==> config.mk <==
export PLATFORM = asap7
export DESIGN_NAME = panel_cursor_grid
export DESIGN_NICKNAME = d
export VERILOG_FILES = /design/src/rtl/panel_cursor_grid.sv
export SDC_FILE = /design/constraint.sdc
export NUM_CORES = 1
export LEC_CHECK = 0
export BUFFER_PORTS_ARGS = -buffer_cell BUFx2_ASAP7_75t_R
export CAP_MARGIN = 15
export CORE_UTILIZATION = 45
export CORNER = BC
export CTS_CLUSTER_SIZE = 28
export DETAILED_ROUTE_END_ITERATION = 6
export PLACE_DENSITY = 0.7
export REMOVE_ABC_BUFFERS = 1
export SLEW_MARGIN = 20
export SYNTH_ARGS = -nofsm -noshare
export SYNTH_HDL_FRONTEND = slang
export SYNTH_SLANG_ARGS = --single-unit
export TNS_END_PERCENT = 5
==> constraint.sdc <==
# times in ps, capacitances in fF
create_clock -name clk -period 457 [get_ports clk]
set_input_delay 91.4 -clock clk [delete_from_list [all_inputs] [get_ports clk]]
set_output_delay 91.4 -clock clk [all_outputs]
set_load 1 [all_outputs]
==> src/rtl/panel_cursor_grid.sv <==
`default_nettype none
// +--------------------------------------------------------------------------+
// | Module   : panel_cursor_grid                                             |
// | Purpose  : Keyboard-driven cursor over an N-row front-panel switch grid. |
// |            Decodes PS/2 arrow/Home keys into cursor moves (with internal |
// |            auto-repeat) and keys 0/1/2 into switch actions.              |
// | Ports    : clk, reset          - clock, synchronous active-high reset    |
// |            ps2_key[10:0]       - [7:0] code, [8] ext, [9] make, [10] tog |
// |            cursor_index        - linear index (row base + column)        |
// |            cursor_row/col      - current row / column                    |
// |            cursor_action       - 00 off, 01 on, 10 momentary, 11 moved   |
// |            move_strobe         - one-cycle pulse per cursor move         |
// | Revision : 1.0  initial release                                          |
// +--------------------------------------------------------------------------+
module panel_cursor_grid #(
    parameter int                    NUM_ROWS        = 2,
    parameter logic [5*NUM_ROWS-1:0] ROW_LEN         = {5'd9, 5'd16},
    parameter int                    IDX_W           = 5,
    parameter int                    MOMENTARY_FIRST = 18,
    parameter logic [31:0]           LATCHED_MASK    = 32'h0180_0000,
    parameter logic [23:0]           REPEAT_DELAY    = 24'd12_000_000,
    parameter logic [23:0]           REPEAT_RATE     = 24'd2_500_000
) (
    input  logic             clk,
    input  logic             reset,
    input  logic [10:0]      ps2_key,
    output logic [IDX_W-1:0] cursor_index,
    output logic [1:0]       cursor_row,
    output logic [3:0]       cursor_col,
    output logic [1:0]       cursor_action,
    output logic             move_strobe
);

    localparam logic [7:0] c_key_right = 8'h74;
    localparam logic [7:0] c_key_left  = 8'h6B;
    localparam logic [7:0] c_key_up    = 8'h75;
    localparam logic [7:0] c_key_down  = 8'h72;
    localparam logic [7:0] c_key_home  = 8'h6C;
    localparam logic [7:0] c_key_0     = 8'h45;
    localparam logic [7:0] c_key_1     = 8'h16;
    localparam logic [7:0] c_key_2     = 8'h1E;

    localparam logic [1:0]       c_last_row  = 2'(NUM_ROWS - 1);
    localparam logic [IDX_W-1:0] c_mom_first = IDX_W'(MOMENTARY_FIRST);

    typedef enum logic [1:0] {
        S_IDLE   = 2'd0,
        S_DELAY  = 2'd1,
        S_REPEAT = 2'd2
    } state_t;

    // Rows beyond NUM_ROWS are unreachable; give them length 1 so the
    // lookup tables are fully defined.
    function automatic int f_len(input int r);
        if (r < NUM_ROWS) return int'(ROW_LEN[5*r +: 5]);
        return 1;
    endfunction

    function automatic int f_base(input int r);
        int s;
        s = 0;
        for (int i = 0; i < r; i++) s += f_len(i);
        return s;
    endfunction

    function automatic logic f_is_arrow(input logic [7:0] code);
        return (code == c_key_right) || (code == c_key_left) ||
               (code == c_key_up)    || (code == c_key_down);
    endfunction

    logic [4:0]       w_len  [4];
    logic [IDX_W-1:0] w_base [4];

    for (genvar g = 0; g < 4; g++) begin : g_rows
        localparam int c_len  = f_len(g);
        localparam int c_base = f_base(g);
        assign w_len[g]  = 5'(c_len);
        assign w_base[g] = IDX_W'(c_base);
    end

    logic             r_toggle;
    logic [1:0]       r_row, w_row;
    logic [3:0]       r_col, w_col;
    logic [IDX_W-1:0] r_index, w_index;
    logic [1:0]       r_action, w_action;
    logic             r_strobe, w_strobe;
    state_t           r_state, w_state;
    logic [7:0]       r_held, w_held;
    logic [23:0]      r_cnt, w_cnt;

    logic       w_event;
    logic       w_make;
    logic [7:0] w_code;
    logic       w_mom;
    logic       w_mv;
    logic [7:0] w_mv_code;
    logic       w_unused_ext;

    assign w_event      = ps2_key[10] != r_toggle;
    assign w_make       = ps2_key[9];
    assign w_code       = ps2_key[7:0];
    assign w_unused_ext = ps2_key[8];
    assign w_mom        = r_index >= c_mom_first;

    always_comb begin
        w_row     = r_row;
        w_col     = r_col;
        w_action  = r_action;
        w_strobe  = 1'b0;
        w_state   = r_state;
        w_held    = r_held;
        w_cnt     = r_cnt;
        w_mv      = 1'b0;
        w_mv_code = r_held;

        if (w_event) begin
            // Events that do not restart the timer let it keep running, but
            // an expiry coinciding with an event is held off until the next
            // event-free cycle.
            if (r_cnt != 24'd0) w_cnt = r_cnt - 24'd1;
            if (w_make) begin
                if (f_is_arrow(w_code)) begin
                    // Keyboard typematic of the held arrow is ignored.
                    if (!(r_state != S_IDLE && w_code == r_held)) begin
                        w_mv      = 1'b1;
                        w_mv_code = w_code;
                        w_held    = w_code;
                        if (REPEAT_DELAY != 24'd0) begin
                            w_state = S_DELAY;
                            w_cnt   = REPEAT_DELAY - 24'd1;
                        end else begin
                            w_state = S_IDLE;
                        end
                    end
                end else begin
                    case (w_code)
                        c_key_home: begin
                            w_mv      = 1'b1;
                            w_mv_code = c_key_home;
                            w_state   = S_IDLE;
                        end
                        c_key_0: begin
                            w_action = 2'b00;
                            w_state  = S_IDLE;
                        end
                        c_key_1: begin
                            w_action = 2'b01;
                            w_state  = S_IDLE;
                        end
                        c_key_2: begin
                            w_action = w_mom ? 2'b10 : 2'b00;
                            w_state  = S_IDLE;
                        end
                        default: ;
                    endcase
                end
            end else begin
                if ((w_code == c_key_1 || w_code == c_key_2) &&
                    w_mom && !LATCHED_MASK[r_index])
                    w_action = 2'b00;
                if (r_state != S_IDLE && w_code == r_held)
                    w_state = S_IDLE;
            end
        end else if (r_state != S_IDLE) begin
            if (r_cnt == 24'd0) begin
                w_mv    = 1'b1;
                w_cnt   = REPEAT_RATE - 24'd1;
                w_state = S_REPEAT;
            end else begin
                w_cnt = r_cnt - 24'd1;
            end
        end

        if (w_mv) begin
            w_action = 2'b11;
            w_strobe = 1'b1;
            case (w_mv_code)
                c_key_right: w_col = ({1'b0, r_col} + 5'd1 >= w_len[r_row]) ? 4'd0 : r_col + 4'd1;
                c_key_left:  w_col = (r_col == 4'd0) ? 4'(w_len[r_row] - 5'd1) : r_col - 4'd1;
                c_key_up:    w_row = (r_row == 2'd0) ? 2'd0 : r_row - 2'd1;
                c_key_down:  w_row = (r_row >= c_last_row) ? c_last_row : r_row + 2'd1;
                default: begin
                    w_row = 2'd0;
                    w_col = 4'd0;
                end
            endcase
            // Vertical moves keep the column but clamp it into the new row.
            if ((w_mv_code == c_key_up || w_mv_code == c_key_down) &&
                ({1'b0, r_col} > w_len[w_row] - 5'd1))
                w_col = 4'(w_len[w_row] - 5'd1);
        end

        w_index = w_base[w_row] + IDX_W'(w_col);
    end

    always_ff @(posedge clk) begin
        if (reset) begin
            r_toggle <= ps2_key[10];
            r_row    <= 2'd0;
            r_col    <= 4'd0;
            r_index  <= '0;
            r_action <= 2'b00;
            r_strobe <= 1'b0;
            r_state  <= S_IDLE;
            r_held   <= 8'd0;
            r_cnt    <= 24'd0;
        end else begin
            r_toggle <= ps2_key[10];
            r_row    <= w_row;
            r_col    <= w_col;
            r_index  <= w_index;
            r_action <= w_action;
            r_strobe <= w_strobe;
            r_state  <= w_state;
            r_held   <= w_held;
            r_cnt    <= w_cnt;
        end
    end

    assign cursor_index  = r_index;
    assign cursor_row    = r_row;
    assign cursor_col    = r_col;
    assign cursor_action = r_action;
    assign move_strobe   = r_strobe;

endmodule
`default_nettype wire
==> flow_summary.yaml, run 1 <==
placement:
  io_buffer_count: 25
  placed_area_um2: 55.6
  finalWeightedCongestion: 0.518
  post-dp-hpwl_um: 783
clocking:
  clkTransAtPathRegs_ps: 21
  cts_buffer_depth: 2
  post-cts-setup-buffers: 0
  cts_resized: 0
  clk_latency_ps: 45
  cts_hold_buf: 0
  numCtsBuffers: 5
  cts.sinks: 50
  root_buffer: "BUFx4"
  cts_tree: "done"
  htreeDepth: 2
layout:
  multiInputGateArea_um2: 33.7
  fin_area_um2: 56.3
  drive_above_1_share_pct: 29.5
  diodes: 0
  regArea_um2: 14.6
  mostFrequentLayoutCell: "INVx1"
  final_nets: 478
  final_cell_mix: "INVx1 (51), DFFHQNx1 (50), AO21x1 (45)"
  syn2layout_area_growth_pct: 7.67
  fillers: 610
global_route:
  grt_first_pass_wirelength_um: 1700
  grt_max_degree: 25
  grt_pass1_vias: 3823
  grt_overflow: 0
  track_usage_pct: 7.75
timing:
  slew_viol_final: 0
  min_period_over_period_pct: 86.1
  fin_setup_tns_ps: 0
  finClkSkew_ps: 3.98
  finalCriticalPeriod_ps: 393
  rsz0062_at_grt: "false"
  finalSetupViolCount: 0
  worstMarginPinSlew_ps: 104
  max_freq_ghz: 2.54
  hold_viol_final: 0
  slew_headroom_pct: 67.5
power:
  swShare_pct: 36.0
  irDropWorstVdd_v: 0.00525
  power.internal_mw: 0.369
  p_leak_nw: 36.8
  powerDensity_nw_per_um2: 10200
  p_comb_share_pct: 44.5
  seqPwrFrac_pct: 40.3
  pwr-share-clk_pct: 15.2
  power_switching_mw: 0.208
worst_setup_path:
  r2r_setup_slack_ps: 65
  required_ps: 494
  crit_type: "in2reg"
  critPathLaunch: "ps2_key[3]"
  cp_common_cell: "OA21x2"
  reg2reg_depth: 13
  critPathArrivalTime_ps: 430
  r2r_start: "r_cnt[1]"
  cp-end-kind: "register"
  path_cells: "BUFx2, BUFx3, OR4x1, AND2x2, AO21x2, AO32x1, OR5x1, OA21x2, OA33x2, OA21x2, XNOR2x1, NOR2x1, AND5x1, OA31x2"
  slowest_delay_ps: 41
  worst-path-max-fanout: 7
  cpMaxStageDelayCell: "OR5x1"
  start_kind: "primary input"
logic_synthesis:
  netlist_instances: 444
  synth_seq_cells: 50
  syn_area_per_cell_um2: 0.118
  ys_seq_area_share_pct: 27.9
  yosysUniqueCellTypes: 42
  synth_area_um2: 52.3
  synth_largest_area_cell: "DFFHQNx1"
  synth_area_leaders: "DFFHQNx1 (28%), AO21x1 (7.5%), NAND2x1 (5.2%), OA21x2 (5.1%), AND2x2 (4.7%)"
  synth_top_cell_area_share_pct: 27.9
  ys_warn_count: 1
detailed_routing:
  drt_iter0_markers: 67
  routed_wl_um: 1040
  first_pass_iters: 3
  avgRoutedWirePerCell_um: 1.91
  viasPerCell: 7.49
  postRouteAntennaNets: 0
  drc: 0
  via_count: 4068
floorplan:
  core-area_um2: 113
  die_x_um: 12.8
  die_area_um2: 163
  start_util_pct: 46.2
  ios: 27
  fp-row-count: 39
  die_h_um: 12.8
flow_run:
  maxCapViolCount: 0
hold_path:
  hold_class: "reg2reg"
run_status:
  status: "completed"
==> stage by stage <==
step | cells | util (%) | total power [mW] | worst slack [ps] | hold WS (ps)
floorplan | 424 | - | 0.464 | 36.3 | 38.3
global placement | 536 | 49.1 | 0.492 | 16.4 | 41.0
detailed placement | 536 | 49.1 | 0.495 | 15.8 | 41.6
CTS | 543 | 49.7 | 0.577 | 66.7 | 41.9
global route | 543 | 49.7 | 0.596 | 58.5 | 43.4
finish | 543 | 49.7 | 0.577 | 63.7 | 41.3
==> flip-flops by register name (all words and copies together), names as in the netlist, named ones only <==
name / cells
cursor_action: 2
r_held: 8
move_strobe: 1
r_cnt: 24
cursor_index: 5
r_state: 2
cursor_col: 4
cursor_row: 2
r_toggle: 1
==> final cells by class <==
cell class	count	share of cell area, %
well taps	78	4.04
multi-input cells	320	59.9
flip-flops and latches	50	25.9
inverters	54	4.27
clock inverters	1	0.130
repair buffers	34	4.64
clock buffers	6	1.11
==> how the worst min path moves through the flow <==
stage / start / to / slack, ps / cells after the start
after floorplan: r_held[5] / r_held[5] / 38 / 1
after global placement: r_held[5] / r_held[5] / 41 / 1
after detailed placement: r_held[5] / r_held[5] / 42 / 1
after CTS: r_held[5] / r_held[5] / 42 / 1
after global routing: r_held[5] / r_held[5] / 43 / 1
final: r_held[5] / r_held[5] / 41 / 1
==> metal layers <==
layer / routed length (um) / part of all wire, % / track usage [%]
M5: 25 / 2.4 / 1.81
M7: 0 / 0 / 0
M3: 545 / 53 / 17.0
M4: 62 / 6.0 / 1.68
M2: 401 / 39 / 16.9
M6: 0 / 0 / 0
==> cell usage after synthesis, drive strengths merged <==
master / count
OA211: 5
AO221: 9
AO211: 1
INV: 54
OA22: 3
AOI211: 4
AO21: 46
AND5: 8
OAI21: 14
NOR3: 1
AND4: 10
OA33: 1
AND3: 22
OA21: 26
OR5: 13
OR4: 7
AO22: 1
AOI22: 2
OR3: 16
AO32: 4
AND2: 28
OAI22: 2
XOR2: 4
NOR2: 22
OR2: 9
AOI221: 1
XNOR2: 10
OA31: 2
AO222: 1
AOI21: 16
DFFHQN: 50
NAND2: 32
BUF: 20
==> power groups by stage <==
| stage | clock network (mW) | logic [mW] | registers, mW |
|---|---|---|---|
| final | 0.0878 | 0.257 | 0.232 |
| after CTS | 0.0883 | 0.256 | 0.232 |
| after detailed placement | 0 | 0.255 | 0.239 |
| after floorplan | 0 | 0.229 | 0.236 |
| after global placement | 0 | 0.253 | 0.239 |
| after global routing | 0.0934 | 0.268 | 0.234 |
==> logic make-up (layout without fill, tap and decap cells) <==
group / count (synthesis) / after routing / synth area share, %
simple gates: 168 / 168 / 30.3
compound gates: 138 / 138 / 29.8
xor+xnor: 14 / 14 / 4.35
flops: 50 / 50 / 27.9
buf+inv: 74 / 95 / 7.62
==> critical path: cells and delay by family <==
family	cells	cell delay [ps]
xor gates and xnor gates	1	19
AOI/OAI and AO/OA	6	147
buffers and inverters	2	31
and+or+nand+nor	5	139
Note: power is estimated with default switching activity, not from simulation.
==> run 2: changes to the inputs <==
--- a/config.mk
+++ b/config.mk
@@ -5,11 +5,11 @@
 export SDC_FILE = /design/constraint.sdc
 export NUM_CORES = 1
 export LEC_CHECK = 0
+export ABC_AREA = 1
 export BUFFER_PORTS_ARGS = -buffer_cell BUFx2_ASAP7_75t_R
 export CAP_MARGIN = 15
 export CORE_UTILIZATION = 45
 export CORNER = BC
-export CTS_CLUSTER_SIZE = 28
 export DETAILED_ROUTE_END_ITERATION = 6
 export PLACE_DENSITY = 0.7
 export REMOVE_ABC_BUFFERS = 1
==> run 2 against run 1 <==
Against the previous run:
- maximum frequency decreased by 6.6%
- clock power increased by 6.7%
- die area increased by 13%
- total power decreased by 20%
- clock skew decreased by 0.53 ps
- via count increased by 3.0%
- register-to-register slack got worse by 29 ps
- final cell count increased by 17%
- cell area increased by 20%
- utilization increased by 2.2 points
==> flow_summary.yaml, run 2 <==
worst_setup_path:
  cp-end-kind: "register"
  critPathLaunch: "r_cnt[0]"
  path_cells: "NAND2x2, NOR3x2, NAND3x2, NOR3x2, NAND3x2, NOR3x2, NAND3x2, NOR3x2, NAND3x2, NOR2x2, AOI21x1, BUFx3, NAND2x1, NAND2x1, AOI21x1, NAND3x2, AND2x2, NOR2x2, INVx2, NOR2x2, NOR2x2"
  r2r_start: "r_cnt[0]"
  crit_type: "reg2reg"
  slowest_delay_ps: 53
  r2r_setup_slack_ps: 36
  cpMaxStageDelayCell: "DFFHQNx1"
  cp_common_cell: "NAND3x2"
  critPathArrivalTime_ps: 459
  worst-path-max-fanout: 6
  required_ps: 495
  start_kind: "register"
timing:
  worstMarginPinSlew_ps: 136
  finClkSkew_ps: 3.44
  rsz0062_at_grt: "false"
  slew_viol_final: 0
  finalCriticalPeriod_ps: 421
  finalSetupViolCount: 0
  max_freq_ghz: 2.38
  slew_headroom_pct: 57.4
  hold_viol_final: 0
  min_period_over_period_pct: 92.1
  fin_setup_tns_ps: 0
logic_synthesis:
  synthTopCellsByCount: "INVx1 (66), NOR2x1 (55), NAND2x1 (52)"
  yosysMostFrequentCell: "INVx1"
  ys.flop_type: "DFFHQNx1"
  ys_seq_area_share_pct: 24.2
  yosysUniqueCellTypes: 38
  netlist_instances: 494
  synth_seq_cells: 50
  synth_top_cell_area_share_pct: 24.2
  synth_area_leaders: "DFFHQNx1 (24%), NOR2x1 (8.0%), NAND2x1 (7.6%), OAI21x1 (7.2%), INVx1 (4.8%)"
  synth_largest_area_cell: "DFFHQNx1"
  synth_area_um2: 60.2
  synthArstFlopShare_pct: 0
  syn_area_per_cell_um2: 0.122
  ys_warn_count: 1
global_route:
  grt_first_pass_wirelength_um: 1830
  grt_overflow: 0
  grt_pass1_vias: 4190
  grt_max_degree: 25
  track_usage_pct: 7.60
flow_run:
  maxCapViolCount: 0
power:
  powerDensity_nw_per_um2: 6790
  p_leak_nw: 44.7
  irDropWorstVdd_v: 0.00245
floorplan:
  die_area_um2: 184
  fp-row-count: 42
  die_x_um: 13.6
  core-area_um2: 130
  die_h_um: 13.6
  ios: 27
  start_util_pct: 46.1
layout:
  largest_register: "r_cnt"
  fin_area_um2: 67.8
  mostFrequentLayoutCell: "INVx1"
  syn2layout_area_growth_pct: 12.7
  regArea_um2: 14.6
  diodes: 0
  fillers: 691
  largest_reg_flops: 24
  multiInputGateArea_um2: 40.8
  final_nets: 565
  final_cell_mix: "INVx1 (66), NOR2x1 (55), NAND2x1 (52)"
  drive_above_1_share_pct: 33.3
detailed_routing:
  drc: 0
  first_pass_iters: 4
  via_count: 4192
  avgRoutedWirePerCell_um: 1.68
  routed_wl_um: 1070
  drt_iter0_markers: 66
  postRouteAntennaNets: 0
  viasPerCell: 6.58
hold_path:
  min_from: "r_cnt[11]"
  hold_class: "reg2reg"
clocking:
  post-cts-setup-buffers: 0
  cts_buffer_depth: 2
  cts_hold_buf: 0
  cts_resized: 0
  cts.sinks: 50
  root_buffer: "BUFx4"
  cts_tree: "done"
  numCtsBuffers: 5
  clkTransAtPathRegs_ps: 22
  htreeDepth: 2
  clk_latency_ps: 45
run_status:
  status: "completed"
placement:
  finalWeightedCongestion: 0.555
  io_buffer_count: 25
  placed_area_um2: 66.8
  post-dp-hpwl_um: 860
[run 2: changes by cell type after synthesis, moves of 8 or more]
| cell | before | now |
|---|---|---|
| OAI21x1 | 14 | 37 |
| AO221x1 | 9 | 0 |
| NOR2x1 | 22 | 55 |
| OR3x1 | 16 | 1 |
| NAND2x1 | 31 | 52 |
| NAND3x2 | 0 | 8 |
| NOR2x2 | 0 | 14 |
| AOI221x1 | 1 | 12 |
| AO21x1 | 45 | 23 |
| INVx1 | 51 | 66 |
| OA21x2 | 26 | 18 |
| OR5x1 | 13 | 3 |
| AND4x1 | 10 | 2 |
[run 2: critical path, delay by kind of cell (launching register included)]
kind                   cells  cell delay (ps)
buffers and inverters      2               30
and+or+nand+nor           17              287
DFF                        1               53
AOI/OAI and AO/OA          2               36
[run 2: through the flow]
stage / setup slack, ps / utilization (%) / hold slack, ps / total power [mW] / cells
4_1_cts: 35.2 / 52.0 / 43.1 / 0.463 / 637
6_report: 36.1 / 52.0 / 42.9 / 0.460 / 637
2_1_floorplan: 11.7 / - / 40.3 / 0.347 / 478
5_1_grt: 7.98 / 52.0 / 43.9 / 0.476 / 637
3_3_place_gp: -0.605 / 51.2 / 42.4 / 0.370 / 629
3_5_place_dp: -3.25 / 51.2 / 42.7 / 0.373 / 629
[run 2: kinds of logic after synthesis]
group	Yosys count	share of synthesized area (%)
AOI/OAI and AO/OA	129	25.4
xor gates and xnor gates	13	3.47
buffers and inverters	89	7.90
DFF	50	24.2
and+or+nand+nor	213	39.0
[run 2: where the power goes]
part / switching, mW / internal (mW) / total [mW] / leakage [nW]
sequential: 0.0168 / 0.188 / 0.205 / 8.16
clock: 0.0585 / 0.0351 / 0.0937 / 0.610
combinational: 0.0913 / 0.0703 / 0.162 / 35.9
total: 0.167 / 0.293 / 0.460 / 44.7
[run 2: layer usage]
layer  vias to the layer above  wire length, um  track usage [%]
M1                        1745                -                -
M2                        2289              410             16.2
M3                         136              584             17.2
M4                          22               56             1.45
M5                           0               22             1.63
M6                           0                0                0
M7                           -                0                0
[run 2: worst paths after layout]
| check | endpoint | depth (start not counted) |
|---|---|---|
| hold reg to reg | r_cnt[11] | 1 |
| setup reg to reg | register | 21 |
| hold / removal | r_cnt[11] | 1 |
| setup / recovery | register | 21 |
[run 2: cell type report]
cell class / instances / share of cell area [%]
flip-flops and latches: 50 / 21.5
well taps: 84 / 3.61
clock buffers: 6 / 0.925
repair buffers: 67 / 8.20
multi-input cells: 355 / 60.2
inverters: 73 / 4.95
clock inverters: 2 / 0.581
==> run 3: changes to the inputs <==
--- a/config.mk
+++ b/config.mk
@@ -11,7 +11,7 @@
 export CORE_UTILIZATION = 45
 export CORNER = BC
 export DETAILED_ROUTE_END_ITERATION = 6
-export PLACE_DENSITY = 0.7
+export PLACE_DENSITY = 0.65
 export REMOVE_ABC_BUFFERS = 1
 export SLEW_MARGIN = 20
 export SYNTH_ARGS = -nofsm -noshare
==> run 3 against run 2 <==
Against the previous run:
- sequential cell count did not move
- largest power group unchanged
- clock skew shrank 0.18 ps
- worst setup slack worse by 1.8 ps
- clock power grew 24%
- total power rose by 5.5%
- highest routed layer unchanged
- largest cell class unchanged
- worst hold slack better by 0.39 ps
- die area unchanged
- sequential share of layout area fell by 0.24 points
==> flow_summary.yaml, run 3 (synthesis results as in run 2) <==
clocking:
  cts.sinks: 50
  post-cts-setup-buffers: 0
  root_buffer: "BUFx4"
  numCtsBuffers: 5
  cts_tree: "done"
  clkTransAtPathRegs_ps: 22
  htreeDepth: 2
  clk_latency_ps: 45
  cts_buffer_depth: 2
  cts_hold_buf: 0
  cts_resized: 0
worst_setup_path:
  start_kind: "register"
  worst-path-max-fanout: 6
  required_ps: 494
  critPathArrivalTime_ps: 460
  crit_type: "reg2reg"
  cp-end-kind: "register"
detailed_routing:
  postRouteAntennaNets: 0
  drt_iter0_markers: 80
  drc: 0
  routed_wl_um: 1100
  first_pass_iters: 2
  avgRoutedWirePerCell_um: 1.71
  viasPerCell: 6.71
  via_count: 4329
timing:
  slew_headroom_pct: 64.9
  worstMarginPinSlew_ps: 112
  max_freq_ghz: 2.37
  min_period_over_period_pct: 92.5
  slew_viol_final: 0
  finalSetupViolCount: 0
  finalCriticalPeriod_ps: 423
  finClkSkew_ps: 3.27
  hold_viol_final: 0
  rsz0062_at_grt: "false"
layout:
  final_cell_mix: "INVx1 (66), NOR2x1 (55), NAND2x1 (52)"
  utilization_pct: 52.6
  drive_above_1_share_pct: 34.2
  mostFrequentLayoutCell: "INVx1"
  syn2layout_area_growth_pct: 14.0
  largest_reg_flops: 24
  final_nets: 573
  diodes: 0
  largest_register: "r_cnt"
floorplan:
  core-area_um2: 130
  fp-row-count: 42
  ios: 27
  die_x_um: 13.6
  die_h_um: 13.6
  die_area_um2: 184
  start_util_pct: 46.1
global_route:
  grt_first_pass_wirelength_um: 1870
  grt_max_degree: 26
  track_usage_pct: 7.74
  grt_overflow: 0
  grt_pass1_vias: 4160
power:
  powerDensity_nw_per_um2: 7070
  power.internal_mw: 0.319
  p_leak_nw: 45.7
  swShare_pct: 34.2
  power_switching_mw: 0.166
  irDropWorstVdd_v: 0.00279
  seqPwrFrac_pct: 42.2
  p_comb_share_pct: 33.8
  totalPowerFinal_mw: 0.485
  pwr-share-clk_pct: 23.9
hold_path:
  hold_class: "reg2reg"
placement:
  post-dp-hpwl_um: 889
  io_buffer_count: 25
  finalWeightedCongestion: 0.533
flow_run:
  maxCapViolCount: 0
run_status:
  status: "completed"
-- run 3: cell types whose count changed in the layout (fill, tap and decap cells not counted), sizes merged --
cell / previous run / this run
CKINVDC: 1 / 0
BUF: 73 / 82
-- run 3: power by group through the flow --
stage,registers (mW),logic (mW),clock network (mW)
final,0.205,0.164,0.116
after global routing,0.206,0.171,0.122
after CTS,0.205,0.165,0.118
after detailed placement,0.212,0.164,0
after global placement,0.211,0.162,0
after floorplan,0.210,0.137,0
-- run 3: critical path: stages (launching register included) --
cell      delay, ps
DFFHQNx1         53
NAND2x2          23
NOR3x2           22
NAND3x2          24
NOR3x2           18
NAND3x2          20
NOR3x2           20
NAND3x2          20
NOR3x2           21
NAND3x2          19
NOR2x2           16
AOI21x1          20
BUFx3            21
NAND2x1           8
NAND2x1          11
AOI21x1          16
NAND3x2          19
AND2x2           19
NOR2x2           11
INVx2             9
NOR2x2           10
NOR2x2            7
-- run 3: stage by stage --
step	std cells	setup TNS [ps]	hold WS (ps)	setup WS, ps	cell area [um^2]
floorplan	478	0	40.3	11.7	58.8
global placement	637	-10.6	42.0	-10.6	67.5
detailed placement	637	-20.7	43.0	-16.1	67.5
CTS	645	0	43.5	33.8	68.6
global route	645	0	43.8	12.7	68.6
finish	645	0	43.2	34.3	68.6
-- run 3: layer usage --
metal / wire length, um / up-vias / track usage [%]
M1: - / 1761 / -
M2: 435 / 2382 / 17.3
M3: 582 / 165 / 17.0
M4: 61 / 21 / 1.54
M5: 23 / 0 / 1.45
M6: 0 / 0 / 0
M7: 0 / - / 0
-- run 3: worst paths after layout --
kind,cells after the start,slack [ps],to,start
setup reg to reg,21,34,register,r_cnt[0]
hold / removal,1,43,r_cnt[11],r_cnt[11]
hold reg to reg,1,43,r_cnt[11],r_cnt[11]
setup / recovery,21,34,register,r_cnt[0]
-- run 3: area by class of cell --
type	count	area [um^2]
fillers	692	61.9
multi-input cells	355	40.8
flip-flops and latches	50	14.6
repair buffers	75	6.25
inverters	73	3.35
well taps	84	2.45
clock buffers	7	1.02
clock inverters	1	0.0729
